### src/rtl/alu_req_arbiter_if.sv
// Bundle of the requester handshakes, the shared ALU port and the response bus.
// The arbiter uses the master view; requesters and ALU see the slave view.
interface alu_req_arbiter_if #(
    parameter int WIDTH = 16,
    parameter int FUN_W = 4
);
    logic               req0_valid;
    logic [WIDTH-1:0]   req0_A;
    logic [WIDTH-1:0]   req0_B;
    logic [FUN_W-1:0]   req0_fun;
    logic               req0_ready;

    logic               req1_valid;
    logic [WIDTH-1:0]   req1_A;
    logic [WIDTH-1:0]   req1_B;
    logic [FUN_W-1:0]   req1_fun;
    logic               req1_ready;

    logic [WIDTH-1:0]   ALU_A;
    logic [WIDTH-1:0]   ALU_B;
    logic [FUN_W-1:0]   ALU_FUN;
    logic               ALU_EN;
    logic [2*WIDTH-1:0] ALU_OUT;
    logic               ALU_VALID;

    logic [2*WIDTH-1:0] rsp_data;
    logic               rsp_err;
    logic               rsp0_valid;
    logic               rsp1_valid;

    modport master (
        input  req0_valid, req0_A, req0_B, req0_fun,
        output req0_ready,
        input  req1_valid, req1_A, req1_B, req1_fun,
        output req1_ready,
        output ALU_A, ALU_B, ALU_FUN, ALU_EN,
        input  ALU_OUT, ALU_VALID,
        output rsp_data, rsp_err, rsp0_valid, rsp1_valid
    );

    modport slave (
        output req0_valid, req0_A, req0_B, req0_fun,
        input  req0_ready,
        output req1_valid, req1_A, req1_B, req1_fun,
        input  req1_ready,
        input  ALU_A, ALU_B, ALU_FUN, ALU_EN,
        output ALU_OUT, ALU_VALID,
        input  rsp_data, rsp_err, rsp0_valid, rsp1_valid
    );
endinterface

### src/rtl/alu_req_arbiter.sv
// Round-robin arbiter sharing one registered ALU between two requesters,
// with a watchdog that turns a missing ALU_VALID into an error response.
module alu_req_arbiter #(
    parameter int WIDTH   = 16,
    parameter int FUN_W   = 4,
    parameter int TIMEOUT = 8
) (
    input logic               clk,
    input logic               RST,
    alu_req_arbiter_if.master bus
);
    localparam logic [1:0] IDLE  = 2'd0;
    localparam logic [1:0] ISSUE = 2'd1;
    localparam logic [1:0] WAIT  = 2'd2;
    localparam logic [1:0] RESP  = 2'd3;

    localparam int CNT_W = $clog2(TIMEOUT);
    localparam logic [CNT_W-1:0] CNT_LAST = CNT_W'(TIMEOUT - 1);

    logic [1:0]         state;
    logic               ptr;
    logic               owner;
    logic [WIDTH-1:0]   op_a;
    logic [WIDTH-1:0]   op_b;
    logic [FUN_W-1:0]   op_fun;
    logic [CNT_W-1:0]   cnt;
    logic [2*WIDTH-1:0] rsp_data_q;
    logic               rsp_err_q;
    logic               grant0;
    logic               grant1;
    logic               ops_on;

    // ptr = 1 means req1 is preferred when both requesters are valid
    always_comb begin
        grant0 = 1'b0;
        grant1 = 1'b0;
        if (state == IDLE && RST) begin
            grant0 = bus.req0_valid && (!bus.req1_valid || !ptr);
            grant1 = bus.req1_valid && (!bus.req0_valid || ptr);
        end
    end

    assign ops_on = (state == ISSUE) || (state == WAIT);

    assign bus.req0_ready = grant0;
    assign bus.req1_ready = grant1;
    assign bus.ALU_A      = ops_on ? op_a : '0;
    assign bus.ALU_B      = ops_on ? op_b : '0;
    assign bus.ALU_FUN    = ops_on ? op_fun : '0;
    assign bus.ALU_EN     = (state == ISSUE);
    assign bus.rsp_data   = rsp_data_q;
    assign bus.rsp_err    = rsp_err_q;
    assign bus.rsp0_valid = (state == RESP) && !owner;
    assign bus.rsp1_valid = (state == RESP) && owner;

    always_ff @(posedge clk or negedge RST) begin
        if (!RST) begin
            state      <= IDLE;
            ptr        <= 1'b0;
            owner      <= 1'b0;
            op_a       <= '0;
            op_b       <= '0;
            op_fun     <= '0;
            cnt        <= '0;
            rsp_data_q <= '0;
            rsp_err_q  <= 1'b0;
        end else begin
            case (state)
                IDLE: begin
                    if (grant0 || grant1) begin
                        owner  <= grant1;
                        ptr    <= grant0;
                        op_a   <= grant1 ? bus.req1_A   : bus.req0_A;
                        op_b   <= grant1 ? bus.req1_B   : bus.req0_B;
                        op_fun <= grant1 ? bus.req1_fun : bus.req0_fun;
                        state  <= ISSUE;
                    end
                end
                ISSUE: begin
                    cnt   <= '0;
                    state <= WAIT;
                end
                WAIT: begin
                    cnt <= cnt + CNT_W'(1);
                    // a result on the final watchdog cycle still counts as success
                    if (bus.ALU_VALID) begin
                        rsp_data_q <= bus.ALU_OUT;
                        rsp_err_q  <= 1'b0;
                        state      <= RESP;
                    end else if (cnt == CNT_LAST) begin
                        rsp_data_q <= '0;
                        rsp_err_q  <= 1'b1;
                        state      <= RESP;
                    end
                end
                RESP: begin
                    state <= IDLE;
                end
                default: begin
                    state <= IDLE;
                end
            endcase
        end
    end
endmodule

### src/flat_wrapper.sv
// flat-port wrapper written by rule: the top's interface ports become plain ports
module alu_req_arbiter_flat 
#(
    parameter int WIDTH   = 16,
    parameter int FUN_W   = 4,
    parameter int TIMEOUT = 8
)
  (clk, RST, bus_req0_valid, bus_req0_A, bus_req0_B, bus_req0_fun, bus_req0_ready, bus_req1_valid, bus_req1_A, bus_req1_B, bus_req1_fun, bus_req1_ready, bus_ALU_A, bus_ALU_B, bus_ALU_FUN, bus_ALU_EN, bus_ALU_OUT, bus_ALU_VALID, bus_rsp_data, bus_rsp_err, bus_rsp0_valid, bus_rsp1_valid);
  alu_req_arbiter_if #(.WIDTH(WIDTH), .FUN_W(FUN_W)) bus_i ();
  input logic clk;
  input logic RST;
  input wire logic [$bits(bus_i.req0_valid)-1:0] bus_req0_valid;
  input wire logic [$bits(bus_i.req0_A)-1:0] bus_req0_A;
  input wire logic [$bits(bus_i.req0_B)-1:0] bus_req0_B;
  input wire logic [$bits(bus_i.req0_fun)-1:0] bus_req0_fun;
  output wire logic [$bits(bus_i.req0_ready)-1:0] bus_req0_ready;
  input wire logic [$bits(bus_i.req1_valid)-1:0] bus_req1_valid;
  input wire logic [$bits(bus_i.req1_A)-1:0] bus_req1_A;
  input wire logic [$bits(bus_i.req1_B)-1:0] bus_req1_B;
  input wire logic [$bits(bus_i.req1_fun)-1:0] bus_req1_fun;
  output wire logic [$bits(bus_i.req1_ready)-1:0] bus_req1_ready;
  output wire logic [$bits(bus_i.ALU_A)-1:0] bus_ALU_A;
  output wire logic [$bits(bus_i.ALU_B)-1:0] bus_ALU_B;
  output wire logic [$bits(bus_i.ALU_FUN)-1:0] bus_ALU_FUN;
  output wire logic [$bits(bus_i.ALU_EN)-1:0] bus_ALU_EN;
  input wire logic [$bits(bus_i.ALU_OUT)-1:0] bus_ALU_OUT;
  input wire logic [$bits(bus_i.ALU_VALID)-1:0] bus_ALU_VALID;
  output wire logic [$bits(bus_i.rsp_data)-1:0] bus_rsp_data;
  output wire logic [$bits(bus_i.rsp_err)-1:0] bus_rsp_err;
  output wire logic [$bits(bus_i.rsp0_valid)-1:0] bus_rsp0_valid;
  output wire logic [$bits(bus_i.rsp1_valid)-1:0] bus_rsp1_valid;
  assign bus_i.req0_valid = bus_req0_valid;
  assign bus_i.req0_A = bus_req0_A;
  assign bus_i.req0_B = bus_req0_B;
  assign bus_i.req0_fun = bus_req0_fun;
  assign bus_req0_ready = bus_i.req0_ready;
  assign bus_i.req1_valid = bus_req1_valid;
  assign bus_i.req1_A = bus_req1_A;
  assign bus_i.req1_B = bus_req1_B;
  assign bus_i.req1_fun = bus_req1_fun;
  assign bus_req1_ready = bus_i.req1_ready;
  assign bus_ALU_A = bus_i.ALU_A;
  assign bus_ALU_B = bus_i.ALU_B;
  assign bus_ALU_FUN = bus_i.ALU_FUN;
  assign bus_ALU_EN = bus_i.ALU_EN;
  assign bus_i.ALU_OUT = bus_ALU_OUT;
  assign bus_i.ALU_VALID = bus_ALU_VALID;
  assign bus_rsp_data = bus_i.rsp_data;
  assign bus_rsp_err = bus_i.rsp_err;
  assign bus_rsp0_valid = bus_i.rsp0_valid;
  assign bus_rsp1_valid = bus_i.rsp1_valid;
  alu_req_arbiter #(.WIDTH(WIDTH), .FUN_W(FUN_W), .TIMEOUT(TIMEOUT)) u_core (.clk(clk), .RST(RST), .bus(bus_i));
endmodule
### config.mk
export PLATFORM = asap7
export DESIGN_NAME = alu_req_arbiter_flat
export DESIGN_NICKNAME = d
export VERILOG_FILES = /design/src/rtl/alu_req_arbiter_if.sv /design/src/rtl/alu_req_arbiter.sv /design/src/flat_wrapper.sv
export SDC_FILE = /design/constraint.sdc
export NUM_CORES = 1
export LEC_CHECK = 0
export ABC_AREA = 1
export BUFFER_PORTS_ARGS = -buffer_cell BUFx2_ASAP7_75t_R
export CAP_MARGIN = 10
export CORE_UTILIZATION = 40
export CORNER = WC
export DETAILED_ROUTE_END_ITERATION = 7
export GPL_TIMING_DRIVEN = 0
export PLACE_DENSITY = 0.74
export SYNTH_ARGS = -nofsm -noshare
export SYNTH_HDL_FRONTEND = slang
export SYNTH_SLANG_ARGS = --single-unit
export TNS_END_PERCENT = 30
### constraint.sdc
# times in ps, capacitances in fF
create_clock -name clk -period 600 [get_ports clk]
set_input_delay 120 -clock clk [delete_from_list [all_inputs] [get_ports clk]]
set_output_delay 120 -clock clk [all_outputs]
set_load 2 [all_outputs]
### asap7_excerpts/config.mk
# Excerpt of asap7/config.mk
# A value set with ?= is a default, which the design's own settings replace.
export DONT_USE_CELLS          = *x1p*_ASAP7* *xp*_ASAP7*
export DONT_USE_CELLS          += SDF* ICG*
export PLACE_DENSITY ?= 0.60
export MIN_ROUTING_LAYER       ?= M2
export MIN_CLK_ROUTING_LAYER   ?= M4
export MAX_ROUTING_LAYER       ?= M7
### asap7_excerpts/tech.lef
# Excerpt of asap7/lef/asap7_tech_1x_201209.lef
LAYER M2
  TYPE ROUTING ;
  DIRECTION HORIZONTAL ;
  WIDTH 0.018 ;
  PITCH 0.045 0.036 ;
END M2
LAYER M3
  TYPE ROUTING ;
  DIRECTION VERTICAL ;
  PITCH 0.036 ;
  WIDTH 0.018 ;
END M3
LAYER M4
  TYPE ROUTING ;
  DIRECTION HORIZONTAL ;
  PITCH 0.048 ;
  WIDTH 0.024 ;
END M4
LAYER M5
  TYPE ROUTING ;
  DIRECTION VERTICAL ;
  PITCH 0.048 ;
  WIDTH 0.024 ;
END M5
LAYER M6
  TYPE ROUTING ;
  DIRECTION HORIZONTAL ;
  PITCH 0.064 ;
  WIDTH 0.032 ;
END M6
LAYER M7
  TYPE ROUTING ;
  DIRECTION VERTICAL ;
  PITCH 0.064 ;
  WIDTH 0.032 ;
  TYPE ROUTING ;
  DIRECTION VERTICAL ;
END M7
# Excerpt of asap7/lef/asap7sc7p5t_28_R_1x_220121a.lef
SITE asap7sc7p5t
  CLASS CORE ;
  SIZE 0.054 BY 0.270 ;
END asap7sc7p5t
### asap7_excerpts/setRC.tcl
# Excerpt of asap7/setRC.tcl
# kohm/um and fF/um, for estimates until the routed wires are extracted.
set_layer_rc -layer M2 -resistance 4.62311E-02 -capacitance 1.84542E-01
set_layer_rc -layer M3 -resistance 3.63251E-02 -capacitance 1.53955E-01
set_layer_rc -layer M4 -resistance 2.03083E-02 -capacitance 1.89434E-01
set_layer_rc -layer M5 -resistance 1.93005E-02 -capacitance 1.71593E-01
set_layer_rc -layer M6 -resistance 1.18619E-02 -capacitance 1.76146E-01
set_layer_rc -layer M7 -resistance 1.25311E-02 -capacitance 1.47030E-01
set_wire_rc -signal -resistance 3.23151E-02 -capacitance 1.73323E-01
set_wire_rc -clock -resistance 5.13971E-02 -capacitance 1.44549E-01
### asap7_excerpts/cells.lib
/* Parts of the Liberty data used for synthesis and timing (excerpt, values as in the source). It
   holds, for a selection of cell families, the type with the most instances after synthesis (run
   1). Some cells of the worst setup path after synthesis (run 1) are included. Some of that path's
   arcs have their delay table, with only the index points near the path's slews and loads. The
   other tables are samples, cut to their first index points. Units and nominal conditions, the same
   in each file, are given once. Other cells, attributes and tables are omitted. */
/* asap7/lib/NLDM/asap7sc7p5t_INVBUF_RVT_SS_nldm_220122.lib.gz */
library (asap7sc7p5t_INVBUF_RVT_SS_nldm_211120) {
  delay_model : table_lookup;
  capacitive_load_unit (1,ff);
  leakage_power_unit : "1pW";
  time_unit : "1ps";
  voltage_unit : "1V";
  nom_temperature : 100;
  nom_voltage : 0.63;
  operating_conditions (PVT_0P63V_100C) {
    process : 1;
    temperature : 100;
    voltage : 0.63;
  }
  lu_table_template (delay_template_7x7_x1) {
    variable_1 : input_net_transition;
    variable_2 : total_output_net_capacitance;
  }
  cell (BUFx6f_ASAP7_75t_R) {
    area : 0.1458;
    pin (Y) {
      direction : output;
      function : "A";
      timing () {
        related_pin : "A";
        timing_sense : positive_unate;
        timing_type : combinational;
        cell_rise (delay_template_7x7_x1) {
          index_1 ("10, 20, 40");
          index_2 ("2.88, 5.76");
          values ( \
            "22.4354, 26.2877", \
            "26.0903, 29.8465", \
            "32.6793, 36.4116" \
          );
        }
      }
    }
    pin (A) {
      direction : input;
      capacitance : 1.11924;
      rise_capacitance : 1.11924;
      fall_capacitance : 1.11802;
    }
  }
  cell (INVx1_ASAP7_75t_R) {
    area : 0.04374;
    leakage_power () {
      value : 707.158;
    }
    pin (Y) {
      direction : output;
      function : "!A";
    }
    pin (A) {
      direction : input;
      capacitance : 0.578766;
      rise_capacitance : 0.578766;
      fall_capacitance : 0.578112;
    }
  }
  cell (INVx2_ASAP7_75t_R) {
    area : 0.05832;
    pin (Y) {
      direction : output;
      function : "!A";
      timing () {
        related_pin : "A";
        timing_sense : negative_unate;
        timing_type : combinational;
        cell_fall (delay_template_7x7_x1) {
          index_1 ("10, 20, 40");
          index_2 ("2.88, 5.76, 11.52");
          values ( \
            "13.0007, 20.0403, 33.9318", \
            "16.7959, 23.8112, 37.7325", \
            "22.8326, 31.5101, 45.5291" \
          );
        }
      }
    }
    pin (A) {
      direction : input;
      capacitance : 1.10936;
      rise_capacitance : 1.10936;
      fall_capacitance : 1.10765;
    }
  }
}
/* asap7/lib/NLDM/asap7sc7p5t_OA_RVT_SS_nldm_211120.lib.gz */
library (asap7sc7p5t_OA_RVT_SS_nldm_211120) {
  cell (OAI21x1_ASAP7_75t_R) {
    area : 0.11664;
    leakage_power () {
      value : 1909.21;
    }
    pin (Y) {
      direction : output;
      function : "(!A1 * !A2) + (!B)";
    }
    pin (A1) {
      direction : input;
      capacitance : 1.02824;
      rise_capacitance : 1.02824;
      fall_capacitance : 1.01848;
    }
    pin (A2) {
      direction : input;
      capacitance : 0.874367;
      rise_capacitance : 0.874367;
      fall_capacitance : 0.872499;
    }
    pin (B) {
      direction : input;
      capacitance : 1.16756;
      rise_capacitance : 1.16664;
      fall_capacitance : 1.16756;
    }
  }
}
/* asap7/lib/NLDM/asap7sc7p5t_SEQ_RVT_SS_nldm_220123.lib */
library (asap7sc7p5t_SEQ_RVT_SS_nldm_220123) {
  power_lut_template (passive_power_template_7x1) {
    variable_1 : input_transition_time;
  }
  cell (DFFASRHQNx1_ASAP7_75t_R) {
    area : 0.37908;
    leakage_power () {
      value : 4004.39;
    }
    pin (QN) {
      direction : output;
      function : "IQN";
    }
    pin (CLK) {
      direction : input;
      capacitance : 0.433982;
      rise_capacitance : 0.433982;
      fall_capacitance : 0.433396;
      internal_power () {
        when : "(!D * !RESETN * !SETN * !QN)";
        rise_power (passive_power_template_7x1) {
          index_1 ("5, 10");
          values ( \
            "0.212268, 0.210696" \
          );
        }
      }
    }
    pin (D) {
      direction : input;
      capacitance : 0.527811;
      rise_capacitance : 0.527811;
      fall_capacitance : 0.521693;
    }
    pin (RESETN) {
      direction : input;
      capacitance : 0.704025;
      rise_capacitance : 0.704025;
      fall_capacitance : 0.701066;
    }
    pin (SETN) {
      direction : input;
      capacitance : 1.02641;
      rise_capacitance : 1.02641;
      fall_capacitance : 1.0259;
    }
    ff (IQN,IQNN) {
      clear : "!SETN";
      clocked_on : "CLK";
      next_state : "!D";
      preset : "!RESETN";
    }
  }
}
/* asap7/lib/NLDM/asap7sc7p5t_SIMPLE_RVT_SS_nldm_211120.lib.gz */
library (asap7sc7p5t_SIMPLE_RVT_SS_nldm_211120) {
  lu_table_template (delay_template_7x7_x1) {
    variable_1 : input_net_transition;
    variable_2 : total_output_net_capacitance;
  }
  cell (NAND2x1_ASAP7_75t_R) {
    area : 0.08748;
    leakage_power () {
      value : 1019.9;
    }
    pin (Y) {
      direction : output;
      function : "(!A) + (!B)";
    }
    pin (A) {
      direction : input;
      capacitance : 0.924899;
      rise_capacitance : 0.924899;
      fall_capacitance : 0.89242;
    }
    pin (B) {
      direction : input;
      capacitance : 0.924444;
      rise_capacitance : 0.924352;
      fall_capacitance : 0.924444;
    }
  }
  cell (NAND2x2_ASAP7_75t_R) {
    area : 0.1458;
    pin (Y) {
      direction : output;
      function : "(!A) + (!B)";
      timing () {
        related_pin : "B";
        timing_sense : negative_unate;
        timing_type : combinational;
        cell_rise (delay_template_7x7_x1) {
          index_1 ("10, 20, 40");
          index_2 ("1.44, 2.88, 5.76, 11.52");
          values ( \
            "14.2328, 19.1879, 28.5666, 47.2106", \
            "17.7064, 22.496, 32.0957, 50.7864", \
            "23.2688, 29.5775, 39.4848, 58.0699" \
          );
        }
      }
    }
    pin (A) {
      direction : input;
      capacitance : 1.79122;
      rise_capacitance : 1.79122;
      fall_capacitance : 1.73033;
    }
    pin (B) {
      direction : input;
      capacitance : 1.91095;
      rise_capacitance : 1.91095;
      fall_capacitance : 1.90864;
    }
  }
  cell (NOR2x1_ASAP7_75t_R) {
    area : 0.08748;
    leakage_power () {
      value : 1352.53;
    }
    pin (Y) {
      direction : output;
      function : "(!A * !B)";
      timing () {
        related_pin : "B";
        timing_sense : negative_unate;
        timing_type : combinational;
        cell_fall (delay_template_7x7_x1) {
          index_1 ("20, 40, 80, 160");
          index_2 ("1.44, 2.88, 5.76");
          values ( \
            "19.281, 26.4083, 40.5106", \
            "25.8017, 33.9297, 48.0459", \
            "35.2207, 46.3748, 63.4005", \
            "48.4326, 64.1508, 87.6635" \
          );
        }
      }
    }
    pin (A) {
      direction : input;
      capacitance : 0.940205;
      rise_capacitance : 0.913092;
      fall_capacitance : 0.940205;
    }
    pin (B) {
      direction : input;
      capacitance : 0.955654;
      rise_capacitance : 0.955654;
      fall_capacitance : 0.953931;
    }
  }
}
Yosys cells after proc, flatten, opt, wreduce, memory -nomap -nowiden
Index checks and enable logic that the tools add are counted.
Word-level totals
  bits in registers: 76
  input port bits: 109
Cells by class
  $add $sub $neg: 1
  equal/unequal tests: 6
  multiplexer cells: 17
  reductions and logical operators: 19
Operators with widths (count)
  16-bit two-way mux: 4
  32-bit two-way mux: 2
  4-bit two-way mux: 2
  2-bit one-hot mux with 4 select lines: 1
  2-bit two-way mux: 3
  3-bit one-hot mux with 2 select lines: 1
  2-bit AND reduction: 3
  1-bit logical AND: 5
  2-bit == test (second input constant): 2
  1-bit logical NOT: 4
  1-bit logical OR: 4
  1-bit two-way mux: 4
  2-bit nonzero test: 2
  3-bit by 1-bit adder with 3-bit output (second input constant): 1
  3-bit == test (second input constant): 1
  3-bit != test (second input constant): 1
  2-bit by 1-bit == test with 1-bit output (second input constant): 1
  2-bit logical NOT: 1
  2-bit != test (second input constant): 1

Logic depth before layout (Yosys ltp)
Gate-level depths: netlist (run 1).
  word-level depth: 7
  mapped depth: 8
  depth with buffers taken out: 6

Worst setup path after synthesis (run 1)
No wires, ideal clock.
  kind: reg-to-output
  from: reg u_core.state[1]
  to: out bus_ALU_A[10]
  data arrival time: 327.3 ps
  setup slack: 152.7 ps
  cell stages (with the launch flop): 8
  path buffers: 3
  path through: DFFASRHQNx1 -> BUFx6f -> INVx2 -> NAND2x2 -> AND2x2 -> BUFx3 -> BUFx3 -> NOR2x1
Between the ends
  longest elaborated chain between the ends: 3
Ends and longest elaborated chain
  start: declaration: line alu_req_arbiter.sv:20  | logic [1:0] state;
  start signal: assignment: line alu_req_arbiter.sv:58  | state <= IDLE;
  start signal: assignment: line alu_req_arbiter.sv:76  | state <= ISSUE;
  start signal: assignment: line alu_req_arbiter.sv:81  | state <= WAIT;
  2-bit by 1-bit == test with 1-bit output or 2-bit == test (tied branches): line alu_req_arbiter.sv:43  | assign ops_on = (state == ISSUE) || (state == WAIT);
  1-bit logical OR (*): line alu_req_arbiter.sv:43
  16-bit two-way mux (*): line alu_req_arbiter.sv:47  | assign bus.ALU_A = ops_on ? op_a : '0;
  end: declaration: line flat_wrapper.sv:22  | output wire logic [$bits(bus_i.ALU_A)-1:0] bus_ALU_A;
Mark *: on every way between the ends. The rest lies on a longest branch, timed or not.

Final worst setup path (run 1)
  from: reg u_core.state[1]
  to: out bus_ALU_B[11]
Between the ends
  longest elaborated chain between the ends: 3
Ends and longest elaborated chain
  2-bit by 1-bit == test with 1-bit output or 2-bit == test (tied branches): line alu_req_arbiter.sv:43
  1-bit logical OR (*): line alu_req_arbiter.sv:43
  16-bit two-way mux (*): line alu_req_arbiter.sv:48  | assign bus.ALU_B = ops_on ? op_b : '0;
  end: declaration: line flat_wrapper.sv:23  | output wire logic [$bits(bus_i.ALU_B)-1:0] bus_ALU_B;
Marks and branches as above.

The excerpt's cells in the synthesized netlist (run 1)
Instances and area
  INVx1: count 153, total area 6.692 sq um
  NAND2x1: count 110, total area 9.623 sq um
  OAI21x1: count 109, total area 12.714 sq um
  DFFASRHQNx1: count 76, total area 28.810 sq um
  NOR2x1: count 40, total area 3.499 sq um
  BUFx6f: count 4, total area 0.583 sq um
  NAND2x2: count 1, total area 0.146 sq um
  INVx2: count 1, total area 0.058 sq um
  types not in the excerpt (13): count 86, total area 8.209 sq um
  all cells: count 580, total area 70.334 sq um

Cell delays on the worst setup path before layout (run 1)
No wires, ideal clock.
Start of the path
  kind: reg-to-output
  clock arrival at the launching flip-flop: 0.0 ps
Arcs
  DFFASRHQNx1: timing arc CLK->QN, edges rise->rise, input slew 0.0 ps, fanout 1, output load 1.12 fF, cell delay 78.1 ps
  BUFx6f: timing arc A->Y, edges rise->rise, input slew 36.4 ps, fanout 5, output load 5.18 fF, cell delay 34.5 ps
  INVx2: timing arc A->Y, edges rise->fall, input slew 19.2 ps, fanout 3, output load 3.01 fF, cell delay 16.8 ps
  NAND2x2: timing arc B->Y, edges fall->rise, input slew 18.6 ps, fanout 6, output load 5.38 fF, cell delay 30.4 ps
  AND2x2: timing arc B->Y, edges rise->rise, input slew 50.1 ps, fanout 2, output load 1.17 fF, cell delay 40.4 ps
  BUFx3: timing arc A->Y, edges rise->rise, input slew 17.7 ps, fanout 10, output load 8.01 fF, cell delay 41.6 ps
  BUFx3: timing arc A->Y, edges rise->rise, input slew 43.8 ps, fanout 10, output load 9.56 fF, cell delay 53.6 ps
  NOR2x1: timing arc B->Y, edges rise->fall, input slew 51.4 ps, fanout 1, output load 2.00 fF, cell delay 32.0 ps
End of the path
  data arrival time: 327.3 ps
  required time: 480.0 ps
  setup slack: 152.7 ps

==> results of run 1 <==
-- Yosys cell counts --
cell | count | area [um^2]
INVx1 | 153 | 6.69
AND2x2 | 3 | 0.262
NOR2x1 | 40 | 3.50
OAI21x1 | 109 | 12.7
DFFASRHQNx1 | 76 | 28.8
NOR2x2 | 2 | 0.292
AOI21x1 | 4 | 0.467
NAND2x1 | 110 | 9.62
INVx2 | 1 | 0.0583
BUFx6f | 4 | 0.583
OA21x2 | 2 | 0.204
TIEHIx1 | 1 | 0.0437
OR3x1 | 1 | 0.0875
AND3x1 | 38 | 3.32
NAND2x2 | 1 | 0.146
AOI211x1 | 1 | 0.175
AO21x1 | 3 | 0.262
NAND3x1 | 1 | 0.160
BUFx2 | 15 | 1.09
BUFx3 | 12 | 1.05
BUFx12f | 3 | 0.787
-- flip-flops by register name, indices dropped and copies added, names as in the netlist --
signal and flops:
u_core.op_a 16, u_core.bus.rsp_err 1, u_core.ptr 1, u_core.owner 1, u_core.state 2, u_core.cnt 3, u_core.op_b 16, u_core.bus.rsp_data 32
u_core.op_fun 4
-- cell families (layout without fill, tap and decap cells) --
family,count (synthesis),in the layout
other,1,76
AO/OA/AOI/OAI,119,119
buffers and inverters,188,388
flip-flops,76,76
AND/OR/NAND/NOR,196,196
-- stage by stage --
| stage | setup WS (ps) | instance area [um^2] | total power, uW | hold slack (ps) | setup TNS, ps |
|---|---|---|---|---|---|
| 3_3_place_gp | -128 | 89.7 | 609 | 81.0 | -4105 |
| 2_1_floorplan | 153 | 73.6 | 508 | 79.3 | 0 |
| 4_1_cts | -6.83 | 92.0 | 685 | 20.8 | -121 |
| 3_5_place_dp | 70.5 | 90.4 | 612 | 82.1 | 0 |
| 5_1_grt | 5.57 | 92.5 | 723 | 16.5 | 0 |
| 6_report | 28.4 | 92.5 | 690 | 24.1 | 0 |
-- path summary, 6_finish.rpt --
path / start / to / cells past startpoint
setup / recovery: u_core.state[1]$_DFFE_PN0P_ / bus_ALU_B[11] / 8
hold / removal: RST / u_core.bus.rsp_data[25]$_DFFE_PN0P_ / 1
hold reg to reg: u_core.bus.rsp_data[20]$_DFFE_PN0P_ / u_core.bus.rsp_data[20]$_DFFE_PN0P_ / 1
setup reg to reg: u_core.ptr$_DFFE_PN0P_ / u_core.op_a[14]$_DFFE_PN0P_ / 6
max in group asynchronous: RST / u_core.op_fun[0]$_DFFE_PN0P_ / 2
min in group clk: bus_ALU_OUT[3] / u_core.bus.rsp_data[3]$_DFFE_PN0P_ / 3
-- layer usage --
metal  vias up  GRT usage  part of all wire
M2        2774      0.193              0.38
M6           0          0                 0
M4          77     0.0411              0.14
M7           -          0                 0
M5           2     0.0306             0.051
M1        2178          -                 -
M3         322      0.146              0.43
-- cell type report --
cell class	count	area, um^2
Multi-Input combinational cell	315	31.2
Clock inverter	7	0.627
Tap cell	96	2.80
Tie cell	76	3.32
Inverter	154	6.75
Clock buffer	9	0.919
Fill cell	1007	79.0
Sequential cell	76	28.8
Timing Repair Buffer	184	13.9
Buffer	34	4.10
-- cell usage in the layout, fill, tap and decap left out, drive strengths merged, types with 3 or more instances in the layout --
master / n
BUF: 227
DFFASRHQN: 76
INV: 161
AND2: 3
AO21: 3
NAND2: 111
TIEHI: 76
OAI21: 109
NOR2: 42
AND3: 38
AOI21: 4
-- critical path: stages, from the launching register on --
cell and delay (ps):
DFFASRHQNx1 93, BUFx6f 35, INVx2 18, NAND2x2 33, AND2x2 44, BUFx6f 39
BUFx12f 37, NOR2x1 18, BUFx2 38
-- power groups by stage --
| stage | combinational [uW] | sequential, uW | clock, uW |
|---|---|---|---|
| finish | 382 | 236 | 71.9 |
| global route | 405 | 240 | 77.5 |
| CTS | 375 | 236 | 73.3 |
| detailed placement | 372 | 240 | 0 |
| global placement | 370 | 239 | 0 |
| floorplan | 273 | 235 | 0 |
-- timing repair --
action	4_1_cts	5_1_grt
endpoints found under the setup margin	30	30
hold endpoints to repair	0	0
gates resized for setup	3	8
cloned	0	0
==> metrics.md, run 1 <==
| Metric | Value |
|---|---|
| Fin util | 0.539 |
| Post-synthesis register bit count | between 70 and 80 |
| Outcome | finished, final reports clean |
| Core area | approximately 170 um^2 |
| Setup bufs post-CTS | 0 |
| DR iter-0 viols | 80 |
| Syn Inst Count | 580 |
| Pwr dens | 7460 nW/um^2 |
| Antenna viol nets, final | 0 |
| Worst Skew | 6.88 ps |
| Largest family of logic cells by synthesized area | simple AND/OR/NAND/NOR gates |
| Comb power frac | 0.554 |
| Min-Delay Path Class | input port to async pin |
| Root Buffer Master | BUFx4 |
| Crit Path Class | flip-flop to output port |
| Clk sinks | between 70 and 80 |
| Die Footprint | 233 um^2 |
| WL M4 | 223 um |
| Sw frac | 0.442 |
| Synthesized area | 70.3 um^2 |
| Cell Int Power | 384 uW |
| Die height | 15.3 um |
| Crit. End Element | output port |
| CTS tree | done |
| Simple-gate share of the synthesized area | 0.247 |
| Compound-cell area share of the yosys netlist | 0.197 |
| Yosys cell types | 21 |
| Crit path time final | 572 ps |
| Global Route Usage Sum | 0.0828 |
| RSZ-0062 raised after global routing | false |
| CP Data Arrival Time | 452 ps |
| Clk slew on worst S/H paths | 40 ps |
| Leakage power figure | 0.915 uW |
| M3 WL | 664 um |
| Number of synthesis warnings | 1 |
| IO Count | 183 |
| Total CTS buffers | 9 |
| Max cap viols | 0 |
| Max Slew Vio Count | 0 |
| DP HPWL | 1.24 mm |
| FF-to-FF setup slack | 189 ps |
| Final Hold Vio Count | 0 |
| Adder-Cell Fraction of Synth Area | 0 |
| Drt drc | 0 |
| Longest Clk Path Bufs | 2 |
| XOR/XNOR share of the synthesized area | 0 |
| Htree depth | 3 |
| Psw | just over 300 uW |
| Relative slew slack | 0.566 |
| Vias per cell | 5.63 |
| Worst-path maximum fanout | 10 |
| Max VDD drop | 0.00177 V |
| Routed Wire Length | 1.55 mm |
| Sequential share of power | 0.342 |
| # rows | 48 |
| DR WL/cell | 1.63 um |
| Measured slew at the worst slew-check pin | 139 ps |
| P&R area growth vs syn | 31.5% |
| CP required | 480 ps |
| TritonRoute pass-1 iters | 3 |
| # diodes | 0 |
| Vias in the first global route | between 5000 and 6000 |
| Die width | 15.3 um |
| Placer congestion estimate | 0.563 |
| M2 wire length | ~600 um |
| Cell Count, Final, Fillers Out | 951 |
| First-pass GRT wire length | approximately 2.4 mm |
| Worst-skew pair later-pin latency | 93 ps |
| Fraction of layout cells with a size suffix above 1 | 0.284 |
| Via count | 5353 |
| Input/output buffers | 182 |
| Largest net degree at the start of global routing | 38 |
| Mean Syn Cell Area | 0.121 um^2 |
| Critical path startpoint category | flip-flop |
| Initial core utilization | 0.410 |
| Clock power frac | 0.104 |
| Placed Cells | 935 |
| Nets@finish | ~960 |
| # hold bufs at CTS | 0 |
| Final period util | 0.953 |
| Register area share after synthesis | 0.410 |
| Gr ovfl total | 0 |
| Final setup fails | 0 |
| Fmax | approximately 1700 MHz |
(Power assumes the default switching activity.)
==> inputs of run 2 (changes only) <==
Settings changed: ABC_AREA 1 to not set, PLACE_DENSITY 0.74 to 0.76.
==> metrics.md, run 2 <==
| Metric | Value |
|---|---|
| Outcome | finished, final reports clean |
| Worst path most repeated cell | BUFx3 |
| Largest net degree at the start of global routing | 29 (-24%) |
| Mean Syn Cell Area | 0.163 um^2 (+34%) |
| Fmax | 1750 MHz (+0.18%) |
| Clk slew on worst S/H paths | 36 ps (-4 ps) |
| # diodes | 0 (unchanged) |
| Number of fill cells | 725 (-28%) |
| IO Count | 183 (unchanged) |
| Fin area | 79.2 um^2 (-14%) |
| Cell Count, Final, Fillers Out | 715 (-25%) |
| Total power | 716 uW (+3.7%) |
| Post-synthesis register bit count | 76 (unchanged) |
| Largest family of logic cells by synthesized area | compound AO/OA/AOI/OAI gates |
| WL M4 | 220 um (-1.3%) |
| Leakage power figure | 0.755 uW (-18%) |
| Max cap viols | 0 (unchanged) |
| Final period util | 0.951 (-0.00175) |
| RSZ-0062 raised after global routing | false |
| Number of synthesis warnings | 1 (unchanged) |
| Synthesized area | 57.4 um^2 (-18%) |
| FF-to-FF path depth | 7 (+1) |
| Drt drc | 0 (unchanged) |
| Vias per cell | 6.25 (+11%) |
| First-pass GRT wire length | 2.20 mm (-9.7%) |
| DR iter-0 viols | 120 (+50%) |
| FF-to-FF setup slack | 223 ps (+35 ps) |
| XOR/XNOR share of the synthesized area | 0.00839 (+0.00839) |
| Htree depth | 3 (unchanged) |
| Post-synth top area share | 0.502 (+0.0927) |
| Max VDD drop | 0.00218 V (+23%) |
| Die Footprint | 195 um^2 (-16%) |
| Yosys top cell by area | DFFASRHQNx1 |
| Crit path time final | 571 ps (-1.05 ps) |
| Placed Cells | 699 (-25%) |
| Setup bufs post-CTS | 0 (unchanged) |
| Total CTS buffers | 9 (unchanged) |
| Clk sinks | 76 (unchanged) |
| Register area share after synthesis | 0.502 (+0.0927) |
| Routed Wire Length | 1.41 mm (-9.1%) |
| Worst-skew pair later-pin latency | 91 ps (-3 ps) |
| Crit path to | bus_ALU_FUN[2] |
| M2 wire length | 511 um (-13%) |
| Slowest CP cell | DFFASRHQNx1 |
| Adder-Cell Fraction of Synth Area | 0 (unchanged) |
| Crit. End Element | output port |
| Worst Skew | 5.76 ps (-1.12 ps) |
| Die height | 14.0 um (-8.4%) |
| Fraction of registers with async set/reset | 1.00 (unchanged) |
| Global Route Usage Sum | 0.0897 (+0.00686) |
| Synth top area cells | DFFASRHQNx1, AOI22x1, AO22x2 |
| Input/output buffers | 182 (unchanged) |
| Initial core utilization | 0.405 (-0.00564) |
| DP Area | 77.1 um^2 (-15%) |
| TritonRoute pass-1 iters | 2 (-1) |
| Min-Delay Path Class | input port to async pin |
| Syn Inst Count | 352 (-39%) |
| Commonest non-fill, non-tap cell in the layout | BUFx2 |
| P&R area growth vs syn | 38.1% |
| Die width | 14.0 um (-8.4%) |
| CP Data Arrival Time | 451 ps (about the same) |
| Longest Clk Path Bufs | 2 (unchanged) |
| R2R Path End | u_core.op_a[4]$_DFFE_PN0P_ |
| Nets@finish | 731 (-24%) |
| Placer congestion estimate | 0.591 (+5.0%) |
| Yosys cell types | 26 (+24%) |
| Via count | 4472 (-16%) |
| Max reg flops | 32 (unchanged) |
| Measured slew at the worst slew-check pin | 96.7 ps (-42.2 ps) |
| Setup TNS | 0 ps (unchanged) |
| Simple-gate share of the synthesized area | 0.139 (-0.109) |
| CP startpoint | u_core.state[1]$_DFFE_PN0P_ |
| Compound-cell area share of the yosys netlist | 0.265 (+0.0686) |
| Vias in the first global route | 4356 (-14%) |
| Final Hold Vio Count | 0 (unchanged) |
| Most frequent cells in the layout | BUFx2, DFFASRHQNx1, TIEHIx1 |
| Multi-input logic area | 23.6 um^2 (-24%) |
| CP max stage delay | 90 ps (-3 ps) |
| Pwr dens | 9040 nW/um^2 (+21%) |
| Reg area | 28.8 um^2 (unchanged) |
| Max Slew Vio Count | 0 (unchanged) |
| DR WL/cell | 1.97 um (+21%) |
| M3 WL | 608 um (-8.4%) |
| Reg-to-Reg Start | u_core.state[0]$_DFFE_PN0P_ |
| Crit Path Class | flip-flop to output port |
| Cell with the most instances after synthesis | DFFASRHQNx1 |
| Critical path startpoint category | flip-flop |
| CP Cell Sequence | BUFx3, XNOR2x2, BUFx3, NOR2x1, BUFx2 |
| Post-synth top cells | DFFASRHQNx1, INVx1, NOR2x1 |
| Antenna viol nets, final | 0 (unchanged) |
| DP HPWL | 1.13 mm (-8.2%) |
| Root Buffer Master | BUFx4 |
| Core area | 142 um^2 (-17%) |
| CTS tree | done |
| # rows | 44 (-8.3%) |
| Final setup fails | 0 (unchanged) |
| Worst-path maximum fanout | 10 (unchanged) |
| Fraction of layout cells with a size suffix above 1 | 0.427 (+0.143) |
| CP required | 480 ps (about the same) |
| Relative slew slack | 0.698 (+0.132) |
| Top FF cell, synth | DFFASRHQNx1 |
| Gr ovfl total | 0 (unchanged) |
-- run 2: changes by cell type after synthesis, sizes merged, moves of 32 or more --
| cell | delta |
|---|---|
| INV | -111 |
| OAI21 | -107 |
| NAND2 | -74 |
| AOI22 | +36 |
| AND3 | -33 |
| AOI21 | +33 |
| AO22 | +32 |
-- run 2: cell type report --
class,instances,area share
sequential,76,0.364
tie,76,0.0420
clock inverter,2,0.00203
tap,88,0.0324
buffer,27,0.0377
timing repair buffer,184,0.176
inverter,43,0.0243
clock buffer,14,0.0230
multi-input combinational,205,0.298
-- run 2: layer usage --
metal | vias up | track usage | part of all wire
M7 | - | 0 | 0
M1 | 1647 | - | -
M5 | 0 | 0.0367 | 0.049
M2 | 2388 | 0.201 | 0.36
M6 | 0 | 0 | 0
M4 | 72 | 0.0496 | 0.16
M3 | 365 | 0.157 | 0.43
-- run 2: cells by family after synthesis --
| group | after synthesis |
|---|---|
| other | 1 |
| buffers and inverters | 70 |
| AND/OR/NAND/NOR | 87 |
| AO/OA/AOI/OAI | 115 |
| flip-flops | 76 |
| XOR/XNOR | 3 |
-- run 2: worst max-delay path: cells and delay by family (launching register included) --
kind / cells / cell delay (ps)
and+or+nand+nor: 1 / 29
buffers and inverters: 3 / 154
xor gates and xnor gates: 1 / 83
DFF: 1 / 90
-- run 2: where the power goes --
part           switching, uW  total, uW  internal [uW]
clock network           39.1       84.3           45.2
logic                    219        396            176
registers               34.3        236            201
-- run 2: stage by stage --
stage,setup WS [ps],utilization,hold slack [ps]
4_1_cts,4.93,0.558,33.0
2_1_floorplan,178,-,82.9
3_5_place_dp,21.8,0.544,86.4
6_report,29.5,0.559,25.8
5_1_grt,11.4,0.559,18.3
3_3_place_gp,-122,0.539,85.8
-- run 2: worst min-delay path by stage --
stage | cells after the start | from | slack, ps | to
2_1_floorplan | 1 | u_core.owner$_DFFE_PN0P_ | 83 | u_core.owner$_DFFE_PN0P_
3_3_place_gp | 1 | u_core.op_a[4]$_DFFE_PN0P_ | 86 | u_core.op_a[4]$_DFFE_PN0P_
3_5_place_dp | 1 | u_core.op_a[5]$_DFFE_PN0P_ | 86 | u_core.op_a[5]$_DFFE_PN0P_
4_1_cts | 1 | RST | 33 | u_core.bus.rsp_data[19]$_DFFE_PN0P_
5_1_grt | 1 | RST | 18 | u_core.bus.rsp_data[19]$_DFFE_PN0P_
6_report | 1 | RST | 26 | u_core.bus.rsp_data[19]$_DFFE_PN0P_
-- run 2: repair_timing --
action | CTS | global route
endpoints found under the setup margin | 0 | 30
hold endpoints to repair | 0 | 0
gates resized for setup | 0 | 4
hold buffers | 0 | 0
==> inputs of run 3 (changes only) <==
Settings changed: GPL_TIMING_DRIVEN 0 to not set.
==> metrics.md, run 3 (synthesized netlist as in run 2, its figures left out) <==
| Metric | Value |
|---|---|
| Outcome | finished, final reports clean |
| Reg-to-Reg Start | u_core.state[1]$_DFFE_PN0P_ |
| Max reg flops | 32 (unchanged) |
| Drt drc | 0 (unchanged) |
| Input/output buffers | 182 (unchanged) |
| Most frequent cells in the layout | BUFx2, DFFASRHQNx1, TIEHIx1 |
| Clk slew on worst S/H paths | 39 ps (+3 ps) |
| Worst-skew pair later-pin latency | 91 ps (about the same) |
| Nets@finish | 718 (-1.8%) |
| CTS tree | done |
| Clk sinks | 76 (unchanged) |
| Final period util | 0.955 (+0.00426) |
| Measured slew at the worst slew-check pin | 224 ps (+127 ps) |
| Core area | 142 um^2 (unchanged) |
| Fraction of layout cells with a size suffix above 1 | 0.415 (-0.0121) |
| Worst slack, placed | 112 ps (+90.4 ps) |
| Crit Path Class | flip-flop to output port |
| TritonRoute pass-1 iters | 4 (+2) |
| FF-to-FF setup slack | 113 ps (-111 ps) |
| DR iter-0 viols | 85 (-29%) |
| IO Count | 183 (unchanged) |
| R2R Path End | u_core.op_a[13]$_DFFE_PN0P_ |
| CP max stage delay | 128 ps (+38 ps) |
| Slowest CP cell | DFFASRHQNx1 |
| CP Cell Sequence | XNOR2x2, BUFx3, NOR2x1, BUFx2 |
| FF-to-FF path depth | 7 (unchanged) |
| Vias per cell | 6.31 (+0.94%) |
| Max Slew Vio Count | 0 (unchanged) |
| # resized after CTS | 0 (unchanged) |
| DR WL/cell | 1.90 um (-3.4%) |
| Min-Delay Path Class | input port to async pin |
| Crit path max-delay family | flip-flops |
| Crit. End Element | output port |
| P&R area growth vs syn | 33.4% |
| Initial core utilization | 0.405 (unchanged) |
| Fmax | 1740 MHz (-0.45%) |
| Crit path depth | 4 (-1) |
| Crit path buf inv count | 2 (-1) |
| Placer congestion estimate | 0.580 (-1.9%) |
| First-pass GRT wire length | 2.10 mm (-4.8%) |
| Worst Skew | 6.09 ps (+0.331 ps) |
| Setup TNS | 0 ps (unchanged) |
| Worst-path maximum fanout | 11 (+1) |
| # hold bufs at CTS | 0 (unchanged) |
| CP Data Arrival Time | 453 ps (+3 ps) |
| # diodes | 0 (unchanged) |
| Die height | 14.0 um (unchanged) |
| Max VDD drop | 0.00264 V (+21%) |
| Htree depth | 3 (unchanged) |
| DP HPWL | 1.02 mm (-10%) |
| RSZ-0062 raised after global routing | false |
| Longest Clk Path Bufs | 2 (unchanged) |
| Gr ovfl total | 0 (unchanged) |
| Global Route Usage Sum | 0.0840 (-0.00565) |
| Pwr dens | 9060 nW/um^2 (+0.22%) |
| Relative slew slack | 0.301 (-0.397) |
| # rows | 44 (unchanged) |
| Die Footprint | 195 um^2 (unchanged) |
| Routed Wire Length | 1.34 mm (-5.2%) |
| Vias in the first global route | 4181 (-4.0%) |
| Largest net degree at the start of global routing | 51 (+76%) |
| Antenna viol nets, final | 0 (unchanged) |
| Leakage power figure | 0.684 uW (-9.4%) |
| Crit path time final | 573 ps (+2.55 ps) |
| CP required | 480 ps (about the same) |
| Die width | 14.0 um (unchanged) |
| Via count | 4432 (-0.89%) |
| Total CTS buffers | 9 (unchanged) |
| Root Buffer Master | BUFx4 |
| Final Hold Vio Count | 0 (unchanged) |
| Commonest non-fill, non-tap cell in the layout | BUFx2 |
| Fin util | 0.540 (-0.0188) |
| Critical path startpoint category | flip-flop |
| Final setup fails | 0 (unchanged) |
| Fin worst setup slack | 26.9 ps (-2.55 ps) |
| Max cap viols | 0 (unchanged) |
[run 3: repair_timing]
action	CTS	global route
setup buffers	0	5
setup endpoints to repair	0	16
endpoints found under the hold margin	0	0
[run 3: final cells by class]
| cell class | instances | area, um^2 |
|---|---|---|
| multi-input cells | 205 | 23.6 |
| fillers | 745 | 65.3 |
| clock buffers | 11 | 1.20 |
| tie cells | 76 | 3.32 |
| inverters | 43 | 1.92 |
| well taps | 88 | 2.57 |
| clock inverters | 5 | 0.423 |
| flip-flops and latches | 76 | 28.8 |
| repair buffers | 198 | 14.6 |
[run 3: worst register-to-register path: stages, from the launching register on]
cell and delay [ps]:
DFFASRHQNx1 122, BUFx2 51, AND3x4 45, NAND3x2 22, INVx4 54, BUFx2 97
AOI21x1 35, AOI22x1 27
[run 3: worst max-delay path by stage]
stage	from	endpoint	slack [ps]
global route	u_core.state[1]$_DFFE_PN0P_	bus_ALU_A[6]	7
finish	u_core.state[1]$_DFFE_PN0P_	bus_ALU_A[6]	27
CTS	u_core.state[1]$_DFFE_PN0P_	bus_ALU_A[6]	6
floorplan	u_core.state[1]$_DFFE_PN0P_	bus_ALU_A[10]	178
detailed placement	u_core.state[1]$_DFFE_PN0P_	bus_ALU_A[6]	112
global placement	u_core.state[1]$_DFFE_PN0P_	bus_ALU_A[1]	120
[run 3: through the flow]
step           std cells  hold WS (ps)  cell area, um^2  total power (uW)
6_report             702          13.5             76.5               693
5_1_grt              702          6.68             76.5               722
3_5_place_dp         681          86.8             74.5               620
4_1_cts              697          12.8             76.2               693
2_1_floorplan        427          82.9             60.6               499
3_3_place_gp         681          86.0             74.5               617
[run 3: per-layer routing]
metal  global-route usage  routed length, um  vias up
M7                      0                  0        -
M6                      0                  0        0
M5                 0.0348                 65        0
M4                 0.0417                195       69
M3                  0.140                568      364
M2                  0.201                507     2378
M1                      -                  -     1621
[run 3: power by group]
| group | leakage, uW | internal, uW | switching [uW] |
|---|---|---|---|
| clock network | 0.0268 | 31.2 | 41.2 |
| logic | 0.468 | 170 | 212 |
| registers | 0.189 | 201 | 37.1 |
